The PDK used here is IHP SG13G2 with a modified .lib file: the timing, capacitance and power values were changed, while the .lef, .gds and wire RC files are unchanged. All results below are for the modified .lib, and differ from what the original PDK gives.

### config.mk
export PLATFORM = ihp-sg13g2
export DESIGN_NAME = mem_port_arbiter
export DESIGN_NICKNAME = d
export VERILOG_FILES = /design/src/rtl/mem_arb_pkg.sv /design/src/rtl/mem_port_arbiter_rr_arb2.sv /design/src/rtl/mem_port_arbiter.sv
export SDC_FILE = /design/constraint.sdc
export NUM_CORES = 1
export LEC_CHECK = 0
export BUFFER_PORTS_ARGS = -buffer_cell sg13g2_buf_4
export CAP_MARGIN = 0
export CORE_MARGIN = 24
export CORE_UTILIZATION = 33
export DETAILED_ROUTE_END_ITERATION = 12
export GPL_TIMING_DRIVEN = 0
export LIB_FILES = /design/modified/sg13g2_stdcell_typ_1p20V_25C.lib
export PLACE_DENSITY = 0.89
export SLEW_MARGIN = 20
export SYNTH_ARGS = -nofsm -noshare
export SYNTH_HDL_FRONTEND = slang
export SYNTH_HIERARCHICAL = 1
export SYNTH_SLANG_ARGS = --single-unit
### constraint.sdc
create_clock -name clk_i -period 2.5 [get_ports clk_i]
set_input_delay 0.375 -clock clk_i [delete_from_list [all_inputs] [get_ports clk_i]]
set_output_delay 0.375 -clock clk_i [all_outputs]
set_load 0.02 [all_outputs]
### src/rtl/mem_arb_pkg.sv
// Shared types for the unified memory port arbiter.
package mem_arb_pkg;

  typedef enum logic {ARB_IDLE, ARB_BUSY} arb_state_t;
  typedef enum logic {OWN_IF, OWN_LSU} arb_owner_t;

  // The requester that did not own the port last time wins a tie.
  function automatic arb_owner_t other_owner(input arb_owner_t o);
    return (o == OWN_IF) ? OWN_LSU : OWN_IF;
  endfunction

endpackage

### src/rtl/mem_port_arbiter_rr_arb2.sv
// Combinational two-way round-robin pick between IF (bit 0) and LSU (bit 1).
module rr_arb2
  import mem_arb_pkg::*;
(
  input  logic [1:0] req_i,
  input  arb_owner_t last_owner_i,
  output logic [1:0] gnt_o,
  output arb_owner_t winner_o
);

  logic any_req_c;

  assign any_req_c = |req_i;

  always_comb begin
    winner_o = OWN_IF;
    case (req_i)
      2'b01:   winner_o = OWN_IF;
      2'b10:   winner_o = OWN_LSU;
      2'b11:   winner_o = other_owner(last_owner_i);
      default: winner_o = OWN_IF;
    endcase
  end

  assign gnt_o = {any_req_c && (winner_o == OWN_LSU),
                  any_req_c && (winner_o == OWN_IF)};

endmodule

### src/rtl/mem_port_arbiter.sv
// Shares one fixed-latency memory port between instruction fetch and load/store,
// tracking the single outstanding access and steering its completion back.
module mem_port_arbiter
  import mem_arb_pkg::*;
#(
  parameter int unsigned ADDRESS_WIDTH = 32,
  parameter int unsigned DATA_WIDTH    = 32,
  parameter int unsigned MEM_LATENCY   = 2
) (
  input  logic                      clk_i,
  input  logic                      rst_i,
  input  logic                      if_req_i,
  input  logic [ADDRESS_WIDTH-1:0]  if_addr_i,
  output logic                      if_gnt_o,
  output logic                      if_rvalid_o,
  output logic [DATA_WIDTH-1:0]     if_rdata_o,
  input  logic                      lsu_req_i,
  input  logic                      lsu_we_i,
  input  logic [DATA_WIDTH/8-1:0]   lsu_be_i,
  input  logic [ADDRESS_WIDTH-1:0]  lsu_addr_i,
  input  logic [DATA_WIDTH-1:0]     lsu_wdata_i,
  output logic                      lsu_gnt_o,
  output logic                      lsu_rvalid_o,
  output logic [DATA_WIDTH-1:0]     lsu_rdata_o,
  output logic                      mem_req_o,
  output logic                      mem_we_o,
  output logic [DATA_WIDTH/8-1:0]   mem_be_o,
  output logic [ADDRESS_WIDTH-1:0]  mem_addr_o,
  output logic [DATA_WIDTH-1:0]     mem_wdata_o,
  input  logic [DATA_WIDTH-1:0]     mem_rdata_i
);

  localparam int unsigned CNT_W = $clog2(MEM_LATENCY + 1);

  arb_state_t       state_q, state_d;
  arb_owner_t       owner_q, owner_d;
  arb_owner_t       last_owner_q, last_owner_d;
  arb_owner_t       winner;
  logic [CNT_W-1:0] lat_cnt_q, lat_cnt_d;
  logic [1:0]       req_vec;
  logic [1:0]       gnt_vec;
  logic             done_c;
  logic             arb_en_c;
  logic             grant_c;

  // Arbitration window: idle, or the completion cycle of the current access.
  assign done_c   = (state_q == ARB_BUSY) && (lat_cnt_q == CNT_W'(1));
  assign arb_en_c = !rst_i && ((state_q == ARB_IDLE) || done_c);
  assign req_vec  = arb_en_c ? {lsu_req_i, if_req_i} : 2'b00;

  rr_arb2 u_rr_arb2 (
    .req_i        (req_vec),
    .last_owner_i (last_owner_q),
    .gnt_o        (gnt_vec),
    .winner_o     (winner)
  );

  assign grant_c = |gnt_vec;

  always_comb begin
    state_d      = state_q;
    owner_d      = owner_q;
    last_owner_d = last_owner_q;
    lat_cnt_d    = lat_cnt_q;
    if (state_q == ARB_BUSY) begin
      lat_cnt_d = lat_cnt_q - CNT_W'(1);
      if (done_c) begin
        state_d = ARB_IDLE;
      end
    end
    // A grant in the completion cycle overrides the return to idle.
    if (grant_c) begin
      state_d      = ARB_BUSY;
      owner_d      = winner;
      last_owner_d = winner;
      lat_cnt_d    = CNT_W'(MEM_LATENCY);
    end
  end

  always_ff @(posedge clk_i or posedge rst_i) begin
    if (rst_i) begin
      state_q      <= ARB_IDLE;
      owner_q      <= OWN_IF;
      last_owner_q <= OWN_IF;
      lat_cnt_q    <= '0;
    end else begin
      state_q      <= state_d;
      owner_q      <= owner_d;
      last_owner_q <= last_owner_d;
      lat_cnt_q    <= lat_cnt_d;
    end
  end

  // Request side: memory fields follow the winner and are zero when idle.
  always_comb begin
    if_gnt_o    = gnt_vec[0];
    lsu_gnt_o   = gnt_vec[1];
    mem_req_o   = grant_c;
    mem_we_o    = 1'b0;
    mem_be_o    = '0;
    mem_addr_o  = '0;
    mem_wdata_o = '0;
    if (grant_c) begin
      if (winner == OWN_LSU) begin
        mem_we_o    = lsu_we_i;
        mem_be_o    = lsu_be_i;
        mem_addr_o  = lsu_addr_i;
        mem_wdata_o = lsu_wdata_i;
      end else begin
        mem_be_o    = '1;
        mem_addr_o  = if_addr_i;
      end
    end
  end

  // Completion side: only the owner sees rvalid and the returned word.
  always_comb begin
    if_rvalid_o  = 1'b0;
    if_rdata_o   = '0;
    lsu_rvalid_o = 1'b0;
    lsu_rdata_o  = '0;
    if (done_c) begin
      if (owner_q == OWN_IF) begin
        if_rvalid_o = 1'b1;
        if_rdata_o  = mem_rdata_i;
      end else begin
        lsu_rvalid_o = 1'b1;
        lsu_rdata_o  = mem_rdata_i;
      end
    end
  end

endmodule
### ihp-sg13g2_excerpts/config.mk
# Excerpt of ihp-sg13g2/config.mk
# A value set with ?= is a default, which the design's own settings replace.
export DONT_USE_CELLS += \
sg13g2_lgcp_1 \
sg13g2_sighold \
sg13g2_slgcp_1 \
sg13g2_dfrbp_2
export IO_PLACER_V ?= Metal2
export IO_PLACER_H ?= Metal3
export MIN_ROUTING_LAYER    ?= Metal2
export MAX_ROUTING_LAYER    ?= Metal5
### ihp-sg13g2_excerpts/tech.lef
# Excerpt of ihp-sg13g2/lef/sg13g2_tech.lef
LAYER Metal2
  TYPE ROUTING ;
  DIRECTION VERTICAL ;
  PITCH 0.48 ;
  WIDTH 0.20 ;
END Metal2
LAYER Metal3
  TYPE ROUTING ;
  DIRECTION HORIZONTAL ;
  PITCH 0.42 ;
  WIDTH 0.20 ;
END Metal3
LAYER Metal4
  TYPE ROUTING ;
  DIRECTION VERTICAL ;
  PITCH 0.48 ;
  WIDTH 0.20 ;
END Metal4
LAYER Metal5
  TYPE ROUTING ;
  DIRECTION HORIZONTAL ;
  PITCH 0.42 ;
  WIDTH 0.20 ;
END Metal5
# Excerpt of ihp-sg13g2/lef/sg13g2_stdcell.lef
SITE CoreSite
  CLASS CORE ;
  SIZE 0.48 BY 3.78 ;
END CoreSite
### ihp-sg13g2_excerpts/setRC.tcl
# Excerpt of ihp-sg13g2/setRC.tcl
# Resistance in kohm and capacitance in pF, per um of wire. Final timing uses extracted values instead.
set_layer_rc -layer Metal2 -resistance 2.53519E-03 -capacitance 1.69121E-04
set_layer_rc -layer Metal3 -resistance 1.54329E-03 -capacitance 1.82832E-04
set_layer_rc -layer Metal4 -resistance 6.31424E-04 -capacitance 1.66454E-04
set_layer_rc -layer Metal5 -resistance 6.84051E-04 -capacitance 8.57431E-05
set_wire_rc -signal -resistance 2.07259E-03 -capacitance 1.73072E-04
set_wire_rc -clock -resistance 2.48603E-03 -capacitance 1.44812E-04
### ihp-sg13g2_excerpts/modified/cells.lib
/* modified .lib (not the original values) */
/* An excerpt, not the whole library; the values are the modified ones that the flow read. It holds,
   for a selection of cell families, the type with the most instances after synthesis of run 1. Some
   cells of the worst setup path after synthesis of run 1 are included. Delay tables are given for
   some arcs of that path, cut to the rows and columns near its slews and loads. Of an arc's
   conditions, only those that set its delay on the path are kept. Further tables are examples, with
   their first few index points only. Everything else is left out. */
/* /design/modified/sg13g2_stdcell_typ_1p20V_25C.lib (modified) */
library (sg13g2_stdcell_typ_1p20V_25C) {
  delay_model : table_lookup;
  capacitive_load_unit (1,pf);
  leakage_power_unit : "1pW";
  time_unit : "1ns";
  voltage_unit : "1V";
  nom_voltage : 1.2;
  power_lut_template (POWER_7x7ds1) {
    variable_1 : input_transition_time;
    variable_2 : total_output_net_capacitance;
  }
  lu_table_template (TIMING_DELAY_7x7ds1) {
    variable_1 : input_net_transition;
    variable_2 : total_output_net_capacitance;
  }
  cell (sg13g2_a21oi_1) {
    area : 9.072;
    cell_leakage_power : 115.622;
    pin (Y) {
      direction : "output";
      function : "!((A1*A2)+B1)";
      timing () {
        related_pin : "B1";
        timing_sense : negative_unate;
        timing_type : combinational;
        when : "(A1 * !A2)";
        cell_rise (TIMING_DELAY_7x7ds1) {
          index_1 ("0.0186, 0.0966");
          index_2 ("0.001, 0.0234, 0.039");
          values ( \
            "0.0469069, 0.188555, 0.284568", \
            "0.0757627, 0.225906, 0.322182" \
          );
        }
      }
      internal_power () {
        related_pin : "B1";
        rise_power (POWER_7x7ds1) {
          index_1 ("0.0186, 0.0966, 0.174");
          index_2 ("0.001, 0.0234");
          values ( \
            "0.00196225, 0.00235377", \
            "0.00191024, 0.00213601", \
            "0.00204499, 0.00206903" \
          );
        }
      }
    }
    pin (A1) {
      direction : "input";
      capacitance : 0.00262211;
    }
    pin (A2) {
      direction : "input";
      capacitance : 0.00265306;
    }
    pin (B1) {
      direction : "input";
      capacitance : 0.00250411;
    }
  }
  cell (sg13g2_and2_1) {
    area : 9.072;
    cell_leakage_power : 265.587;
    pin (X) {
      direction : "output";
      function : "(A*B)";
      timing () {
        related_pin : "B";
        timing_sense : positive_unate;
        timing_type : combinational;
        cell_rise (TIMING_DELAY_7x7ds1) {
          index_1 ("0.0186, 0.0966, 0.174");
          index_2 ("0.001, 0.0234");
          values ( \
            "0.04181, 0.0824271", \
            "0.0600514, 0.101134", \
            "0.0724874, 0.114277" \
          );
        }
      }
      internal_power () {
        related_pin : "B";
        rise_power (POWER_7x7ds1) {
          index_1 ("0.0186, 0.0966");
          index_2 ("0.001, 0.0234, 0.039");
          values ( \
            "0.00643649, 0.006768, 0.00676993", \
            "0.00623342, 0.00653018, 0.00660953" \
          );
        }
      }
    }
    pin (A) {
      direction : "input";
      capacitance : 0.00251713;
    }
    pin (B) {
      direction : "input";
      capacitance : 0.00251076;
    }
  }
  cell (sg13g2_buf_2) {
    area : 9.072;
    cell_leakage_power : 168.837;
    pin (X) {
      direction : "output";
      function : "A";
      timing () {
        related_pin : "A";
        timing_sense : positive_unate;
        timing_type : combinational;
        cell_rise (TIMING_DELAY_7x7ds1) {
          index_1 ("0.0186, 0.0966");
          index_2 ("0.001, 0.0468, 0.078");
          values ( \
            "0.056629, 0.127464, 0.171667", \
            "0.0944435, 0.16637, 0.210524" \
          );
        }
      }
    }
    pin (A) {
      direction : "input";
      capacitance : 0.0024621;
    }
  }
  cell (sg13g2_dfrbpq_1) {
    area : 48.9888;
    cell_leakage_power : 862.772;
    pin (Q) {
      direction : "output";
      function : "IQ";
      timing () {
        related_pin : "CLK";
        timing_sense : non_unate;
        timing_type : rising_edge;
        cell_rise (TIMING_DELAY_7x7ds1) {
          index_1 ("0.0186, 0.0966, 0.174");
          index_2 ("0.001, 0.0234, 0.039");
          values ( \
            "0.0953503, 0.135149, 0.161572", \
            "0.118269, 0.158418, 0.184912", \
            "0.133927, 0.174003, 0.200489" \
          );
        }
      }
    }
    pin (CLK) {
      direction : "input";
      capacitance : 0.00265889;
    }
    pin (D) {
      direction : "input";
      capacitance : 0.00136284;
    }
    pin (RESET_B) {
      direction : "input";
      capacitance : 0.00488319;
    }
    ff (IQ,IQN) {
      clear : "RESET_B'";
      clocked_on : "CLK";
      next_state : "D";
    }
  }
  cell (sg13g2_inv_1) {
    area : 5.4432;
    cell_leakage_power : 112.776;
    pin (Y) {
      direction : "output";
      function : "!(A)";
    }
    pin (A) {
      direction : "input";
      capacitance : 0.0025807;
    }
  }
  cell (sg13g2_inv_2) {
    area : 7.2576;
    pin (Y) {
      direction : "output";
      function : "!(A)";
      timing () {
        related_pin : "A";
        timing_sense : negative_unate;
        timing_type : combinational;
        cell_fall (TIMING_DELAY_7x7ds1) {
          index_1 ("0.0186, 0.0966, 0.174");
          index_2 ("0.001, 0.0468");
          values ( \
            "0.0179949, 0.0745336", \
            "0.0355868, 0.121939", \
            "0.0446807, 0.157238" \
          );
        }
      }
    }
    pin (A) {
      direction : "input";
      capacitance : 0.00510739;
    }
  }
  cell (sg13g2_nand2b_1) {
    area : 9.072;
    cell_leakage_power : 232.799;
    pin (Y) {
      direction : "output";
      function : "!(!A_N*B)";
      timing () {
        related_pin : "A_N";
        timing_sense : positive_unate;
        timing_type : combinational;
        cell_rise (TIMING_DELAY_7x7ds1) {
          index_1 ("0.0186, 0.0966");
          index_2 ("0.001, 0.0234");
          values ( \
            "0.0312539, 0.0705378", \
            "0.0512647, 0.090891" \
          );
        }
      }
      internal_power () {
        related_pin : "B";
        rise_power (POWER_7x7ds1) {
          index_1 ("0.0186, 0.0966");
          index_2 ("0.001, 0.0234");
          values ( \
            "0.00222042, 0.00238683", \
            "0.00206318, 0.00224347" \
          );
        }
      }
    }
    pin (A_N) {
      direction : "input";
      capacitance : 0.00186101;
    }
    pin (B) {
      direction : "input";
      capacitance : 0.00251106;
    }
  }
  cell (sg13g2_nor2_2) {
    area : 10.8864;
    pin (Y) {
      direction : "output";
      function : "!(A+B)";
      timing () {
        related_pin : "B";
        timing_sense : negative_unate;
        timing_type : combinational;
        cell_fall (TIMING_DELAY_7x7ds1) {
          index_1 ("0.0966, 0.174");
          index_2 ("0.001, 0.0234");
          values ( \
            "0.0363153, 0.0818268", \
            "0.0456669, 0.106092" \
          );
        }
      }
    }
    pin (A) {
      direction : "input";
      capacitance : 0.00655775;
    }
    pin (B) {
      direction : "input";
      capacitance : 0.00633288;
    }
  }
  cell (sg13g2_nor3_2) {
    area : 16.3296;
    cell_leakage_power : 235.852;
    pin (Y) {
      direction : "output";
      function : "!(A+B+C)";
    }
    pin (A) {
      direction : "input";
      capacitance : 0.00650845;
    }
    pin (B) {
      direction : "input";
      capacitance : 0.00649953;
    }
    pin (C) {
      direction : "input";
      capacitance : 0.00629619;
    }
  }
  cell (sg13g2_o21ai_1) {
    area : 9.072;
    cell_leakage_power : 215.288;
    pin (Y) {
      direction : "output";
      function : "!((A1+A2)*B1)";
      timing () {
        related_pin : "A1";
        timing_sense : negative_unate;
        timing_type : combinational;
        cell_rise (TIMING_DELAY_7x7ds1) {
          index_1 ("0.0186, 0.0966, 0.174");
          index_2 ("0.001, 0.0234, 0.039");
          values ( \
            "0.0594889, 0.199028, 0.294576", \
            "0.08486, 0.227868, 0.323668", \
            "0.101357, 0.252551, 0.348701" \
          );
        }
      }
    }
    pin (A1) {
      direction : "input";
      capacitance : 0.0034727;
    }
    pin (A2) {
      direction : "input";
      capacitance : 0.00344082;
    }
    pin (B1) {
      direction : "input";
      capacitance : 0.00330592;
    }
  }
  cell (sg13g2_xnor2_1) {
    area : 14.5152;
    cell_leakage_power : 342.79;
    pin (Y) {
      direction : "output";
      function : "!(A^B)";
      timing () {
        related_pin : "A";
        timing_sense : non_unate;
        timing_type : combinational;
        cell_rise (TIMING_DELAY_7x7ds1) {
          index_1 ("0.0186, 0.0966, 0.174");
          index_2 ("0.001, 0.0234, 0.039");
          values ( \
            "0.0533082, 0.182687, 0.27082", \
            "0.080299, 0.214211, 0.302701", \
            "0.0970663, 0.24144, 0.330694" \
          );
        }
      }
    }
    pin (A) {
      direction : "input";
      capacitance : 0.00489096;
    }
    pin (B) {
      direction : "input";
      capacitance : 0.00442683;
    }
  }
}
(results with the modified .lib)
==> Use of the excerpt's cells after synthesis of run 1 <==
{ "synth_cell_usage": {"columns": ["cell_type", "count", "total_area_um2"], "rows": [
  ["and2_1", 101, 916.3],
  ["a21oi_1", 37, 335.7],
  ["nand2b_1", 33, 299.4],
  ["buf_2", 9, 81.6],
  ["inv_1", 7, 38.1],
  ["dfrbpq_1", 4, 196.0],
  ["nor3_2", 2, 32.7],
  ["xnor2_1", 1, 14.5],
  ["nor2_2", 1, 10.9],
  ["o21ai_1", 1, 9.1],
  ["inv_2", 1, 7.3],
  ["types not in the excerpt (10)", 54, 526.2],
  ["all cells", 251, 2467.6]
]} }

==> Worst setup path after synthesis of run 1, arc by arc <==
Ideal clock, no wire load.
{ "synth_launch": {"kind": "input to output", "port_arrival_ns": 0.3750} }
{ "synth_path_arcs": {"columns": ["cell_type", "arc", "edges", "input_slew_ns", "output_load_pF", "cell_delay_ns", "t_out_ns"], "rows": [
  ["a21oi_1", "B1 to Y", "fall to rise", 0.0000, 0.0051, 0.0658, 0.4408],
  ["and2_1", "B to X", "rise to rise", 0.0751, 0.0078, 0.0675, 0.5082],
  ["inv_2", "A to Y", "rise to fall", 0.0272, 0.0048, 0.0249, 0.5331],
  ["a21oi_2", "B1 to Y", "fall to rise", 0.0158, 0.0047, 0.0532, 0.5863],
  ["buf_1", "A to X", "rise to rise", 0.0498, 0.0265, 0.1389, 0.7252],
  ["nor2_2", "B to Y", "rise to fall", 0.1174, 0.0071, 0.0522, 0.7774],
  ["inv_1", "A to Y", "fall to rise", 0.0345, 0.0283, 0.1116, 0.8890],
  ["and2_1", "B to X", "rise to rise", 0.1270, 0.0025, 0.0677, 0.9567],
  ["buf_2", "A to X", "rise to rise", 0.0160, 0.0176, 0.0810, 1.0377],
  ["buf_2", "A to X", "rise to rise", 0.0475, 0.0256, 0.1090, 1.1466],
  ["and2_1", "B to X", "rise to rise", 0.0642, 0.0200, 0.0872, 1.2338]
]} }
{ "synth_path_end": {"arrival_ns": 1.2338, "required_time_ns": 2.1250, "slack_ns": 0.8912} }

(results with the modified .lib)
==> results of run 1 <==
[cell families after synthesis]
family	count (synthesis)
AOI/OAI and AO/OA	41
xor gates and xnor gates	1
buffers and inverters	32
DFF	4
and+or+nand+nor	173
[synth_stat cells]
cell and n:
a21o_1 2, inv_2 1, xnor2_1 1, inv_1 7, and2_1 101, buf_2 9
nor2_2 1, buf_8 6, nand2b_2 1, inv_4 1, nand3b_1 1, nor3_1 1
nor2_1 1, nand2b_1 33, o21ai_1 1, nor3_2 2, nand2_1 32, dfrbpq_1 4
buf_1 8, a21oi_1 37, a21oi_2 1
==> impl_summary.txt, run 1 <==
----------------------------------------------------
[Placed design]
  Port-buffer cells ... 274

[Synth]
  Yosys reg bits ... 4
  Library cells used by synthesis ... 21
  Average footprint of a synthesized cell ... 9.83 um2
  Sequential element share of the synthesized area ... 0.0794
  Simple-Gate Fraction of Synth Area ... 0.622
  Share of cell area taken by muxes after synthesis ... 0
  Nets in the synthesized netlist ... a little under 400
  Top cell type's share of synthesized area ... 0.371
  Cell types with the largest area share after synthesis ... and2_1, a21oi_1, nand2b_1
  Yosys warnings ... 4
  Combinational family with the most area after synthesis ... simple AND/OR/NAND/NOR gates
  Xor and xnor area share after synthesis ... 0.00588
  Area of the mapped netlist ... 2470 um2
  Compound-cell area share of the yosys netlist ... 0.156
  Cells after Synth ... 251
  Area leader, netlist ... and2_1

[Die]
  Site row count ... 22
  Die width ... 134 um
  Initial Util ... 0.343
  Die outline height ... 134 um
  I/O pin count ... ~280

[Run status]
  First logged error message ... [ERROR GPL-0301] Utilization 100.958 % exceeds 100%.
  Outcome ... stopped before the end
  Last stage reached ... 3_3_place_gp

----------------------------------------------------
==> run 2, diff against run 1 <==
CORE_UTILIZATION = 20   (was 33)
PLACE_DENSITY = default   (was 0.89)
PLACE_DENSITY_LB_ADDON = 0.15   (was default)
(results with the modified .lib)
==> run 2 against run 1 <==
  * The run now ends clean
  * Synthesized cell count did not move
  * Area after synthesis did not move
==> impl_summary.txt, run 2 <==
----------------------------------------------------
[Timing]
  Max-fanout violation count ... 0
  Count of final hold-check violations ... 0
  Fin crit share ... 0.779
  Period minus WS final ... between 1500 and 2000 ps
  Worst-case hold slack ... between 200 and 250 ps
  Setup violations, final ... 0
  Transition time at the pin with the least slew margin ... roughly 270 ps
  Highest Clock Rate ... 0.514 GHz
  Fin worst setup slack ... 553 ps
  Clock skew after layout ... 1.65 ps
  Final total negative setup slack ... 0 ps
  Slew Limit Fails ... 0
  Unrepaired setup endpoints after global routing ... no
  Worst-case headroom to the max-slew limit ... 0.891

[Setup path]
  Element type at the critical path end ... primary output
  Largest fanout of any net on the critical path ... 8
  Path depth of the worst reg2reg path ... 11
  Worst setup path startpoint ... rst_i
  Launching point of the worst reg2reg path ... lat_cnt_q[1]
  Arrival time of data at the critical path endpoint ... 1570 ps
  Crit path capture ... mem_addr_o[12]
  CP Launch Type ... input pin
  Setup Crit Path Kind ... input pin to primary output
  Setup slack of the most critical reg-to-reg path ... 1240 ps
  Required time of the critical path ... about 2100 ps
  Reg-to-reg critical path endpoint ... lat_cnt_q[1]

[Run status]
  Outcome ... completed

[Synth]
  Combinational family with the most area after synthesis ... simple AND/OR/NAND/NOR gates
  Simple-Gate Fraction of Synth Area ... 0.622 (unchanged)
  Cells after Synth ... 251 (unchanged)
  Leading cell type by number of instances after synthesis ... and2_1
  Yosys warnings ... 4 (unchanged)
  Dominant register cell in the synthesized netlist ... dfrbpq_1
  Cell types with the largest area share after synthesis ... and2_1, a21oi_1, nand2b_1
  Most used standard cells in the synthesized netlist ... and2_1, a21oi_1, nand2b_1
  Share of cell area taken by muxes after synthesis ... 0 (unchanged)
  Library cells used by synthesis ... 21 (unchanged)
  Compound-cell area share of the yosys netlist ... 0.156 (unchanged)
  Yosys reg bits ... 4 (unchanged)
  Top cell type's share of synthesized area ... 0.371 (unchanged)
  Sequential element share of the synthesized area ... 0.0794 (unchanged)
  Area leader, netlist ... and2_1
  Nets in the synthesized netlist ... 388 (unchanged)
  Area of the mapped netlist ... 2470 um2 (unchanged)
  Average footprint of a synthesized cell ... 9.83 um2 (unchanged)
  Xor and xnor area share after synthesis ... 0.00588 (unchanged)

[Routing]
  DR WL/cell ... approximately 30 um
  # DRC ... 0
  Vias ... approximately 2500
  Metal3 routed wirelength ... 7.56 mm
  Detailed Route WL ... 16.2 mm
  Wire length on Metal4 ... 167 um
  Post-detailed-route count of antenna-violating nets ... 0
  DRC marker count from the first detailed-route iteration ... ~100
  Vias per inst ... 4.52
  Pre-Repair DR Iteration Count ... 4
  Wire length on Metal2 ... 8.49 mm

[Job]
  Maximum Capacitance Violations ... 0

[Die]
  Inserted tap cell count ... 0
  Die width ... 159 um (+18%)
  Core Area ... roughly 12000 um2
  Initial Util ... 0.210 (-0.133)
  Die outline height ... 159 um (+18%)
  I/O pin count ... 275 (unchanged)
  Die Area ... 25300 um2
  Site row count ... 28 (+27%)

[Global routing]
  Number of global-route vias before repair ... between 2000 and 3000
  Global router's overall resource usage ... 0.0845
  First-pass GRT wire length ... 23.0 mm
  Number of antenna violations at the first check in global routing ... 0
  Pin count of the biggest net entering global routing ... 9
  GR Overflow Total ... 0

[Pwr]
  Pwr dens ... about 170 nW/um2
  Switching part of the total power ... 0.454
  Fraction of power consumed by sequential logic ... 0.156
  Standby leakage power ... between 400 and 500 nW
  Internal Dissipation ... 633 uW
  Max IR drop VDD ... 3170 uV
  Comb pwr share ... 0.802
  Share of power burned in the clock network ... 0.042
  Switching power of the nets ... 526 uW

[Clock tree]
  Worst-skew pair later-pin latency ... approximately 150 ps
  Hold buffer count at CTS ... 0
  Number of sinks driven by the clock tree ... 4
  TritonCTS clock tree ... done
  Post-cts resize count ... 0
  CTS Buffer Depth ... 2
  Number of buffers inserted by post-CTS setup repair ... 0
  H-tree depth ... 1
  Clk slew on worst S/H paths ... 30 ps
  Root cell of the clock tree ... buf_4
  CTS Buf Count ... 3

[Placed design]
  Worst-case setup slack after placement ... 536 ps
  Port-buffer cells ... 274 (unchanged)
  Routability-driven placement congestion ratio ... 0.629
  HPWL after detailed placement ... 15.2 mm

[Final layout]
  N_diodes ... 0
  Post-Route Utilization ... 0.565
  Ratio of cells with drive above 1 in the final layout ... 0.546
  Largest registers ... lat_cnt_q (2), last_owner_q (1), state_q (1)
  Most common cell after layout, fill and taps aside ... buf_4
  Most frequent cells in the layout ... buf_4, and2_1, a21oi_1
  Layout area overhead ... 169%
  Number of flip-flops under the largest register name ... 2
  Post-layout net count ... 687
  Register name with the most flops ... lat_cnt_q

[Worst hold path]
  Worst min path class ... flip-flop to flip-flop

----------------------------------------------------
[run 2: cell counts after synthesis]
Identical to the previous run, type by type.
[run 2: power by group through the flow]
stage | Sequential [mW] | Combinational (mW) | Clock, mW
2_1_floorplan | 0.177 | 0.476 | 0
3_3_place_gp | 0.181 | 0.908 | 0
3_5_place_dp | 0.182 | 0.943 | 0
4_1_cts | 0.182 | 0.946 | 0.0501
5_1_grt | 0.185 | 1.01 | 0.0538
6_report | 0.181 | 0.930 | 0.0488
[run 2: kinds of logic after synthesis]
| group | count (synthesis) |
|---|---|
| simple gates | 173 |
| compound gates | 41 |
| xor+xnor | 1 |
| flops | 4 |
| buf+inv | 32 |
[run 2: worst min-delay path by stage]
stage                             from      endpoint  cells after the start
after floorplan           lat_cnt_q[1]  lat_cnt_q[1]                      2
after global placement    lat_cnt_q[1]  lat_cnt_q[1]                      2
after detailed placement  lat_cnt_q[1]  lat_cnt_q[1]                      2
after CTS                 lat_cnt_q[1]  lat_cnt_q[1]                      2
after global routing      lat_cnt_q[1]  lat_cnt_q[1]                      2
final                     lat_cnt_q[1]  lat_cnt_q[1]                      2
[run 2: final cells by class]
class | count | area, um2
flip-flops and latches | 4 | 196
repair buffers | 294 | 4120
inverters | 9 | 56.2
plain buffers | 23 | 281
clock buffers | 3 | 43.5
fillers | 700 | 5100
multi-input cells | 215 | 1930
[run 2: routing by layer]
layer | global-route usage | part of all wire | vias up
Metal5 | 0 | 0 | -
Metal4 | 0 | 0.010 | 0
Metal3 | 0.141 | 0.47 | 18
Metal2 | 0.204 | 0.52 | 1090
Metal1 | - | - | 1370
[run 2: through the flow]
stage / total power [mW] / area [um2] / std cells
2_1_floorplan: 0.653 / 2470 / 251
3_3_place_gp: 1.09 / 6440 / 525
3_5_place_dp: 1.13 / 6590 / 545
4_1_cts: 1.18 / 6630 / 548
5_1_grt: 1.25 / 6630 / 548
6_report: 1.16 / 6630 / 548
[run 2: critical path, cell delays in order]
cell     delay, ps
buf_4           60
a21oi_1        110
and2_1          80
inv_2           30
a21oi_2         60
buf_2          110
buf_2           90
buf_1          140
buf_2          120
buf_1          160
nand2_1         50
a21oi_1         80
buf_4          120
Power figures use the tool's default switching activity.
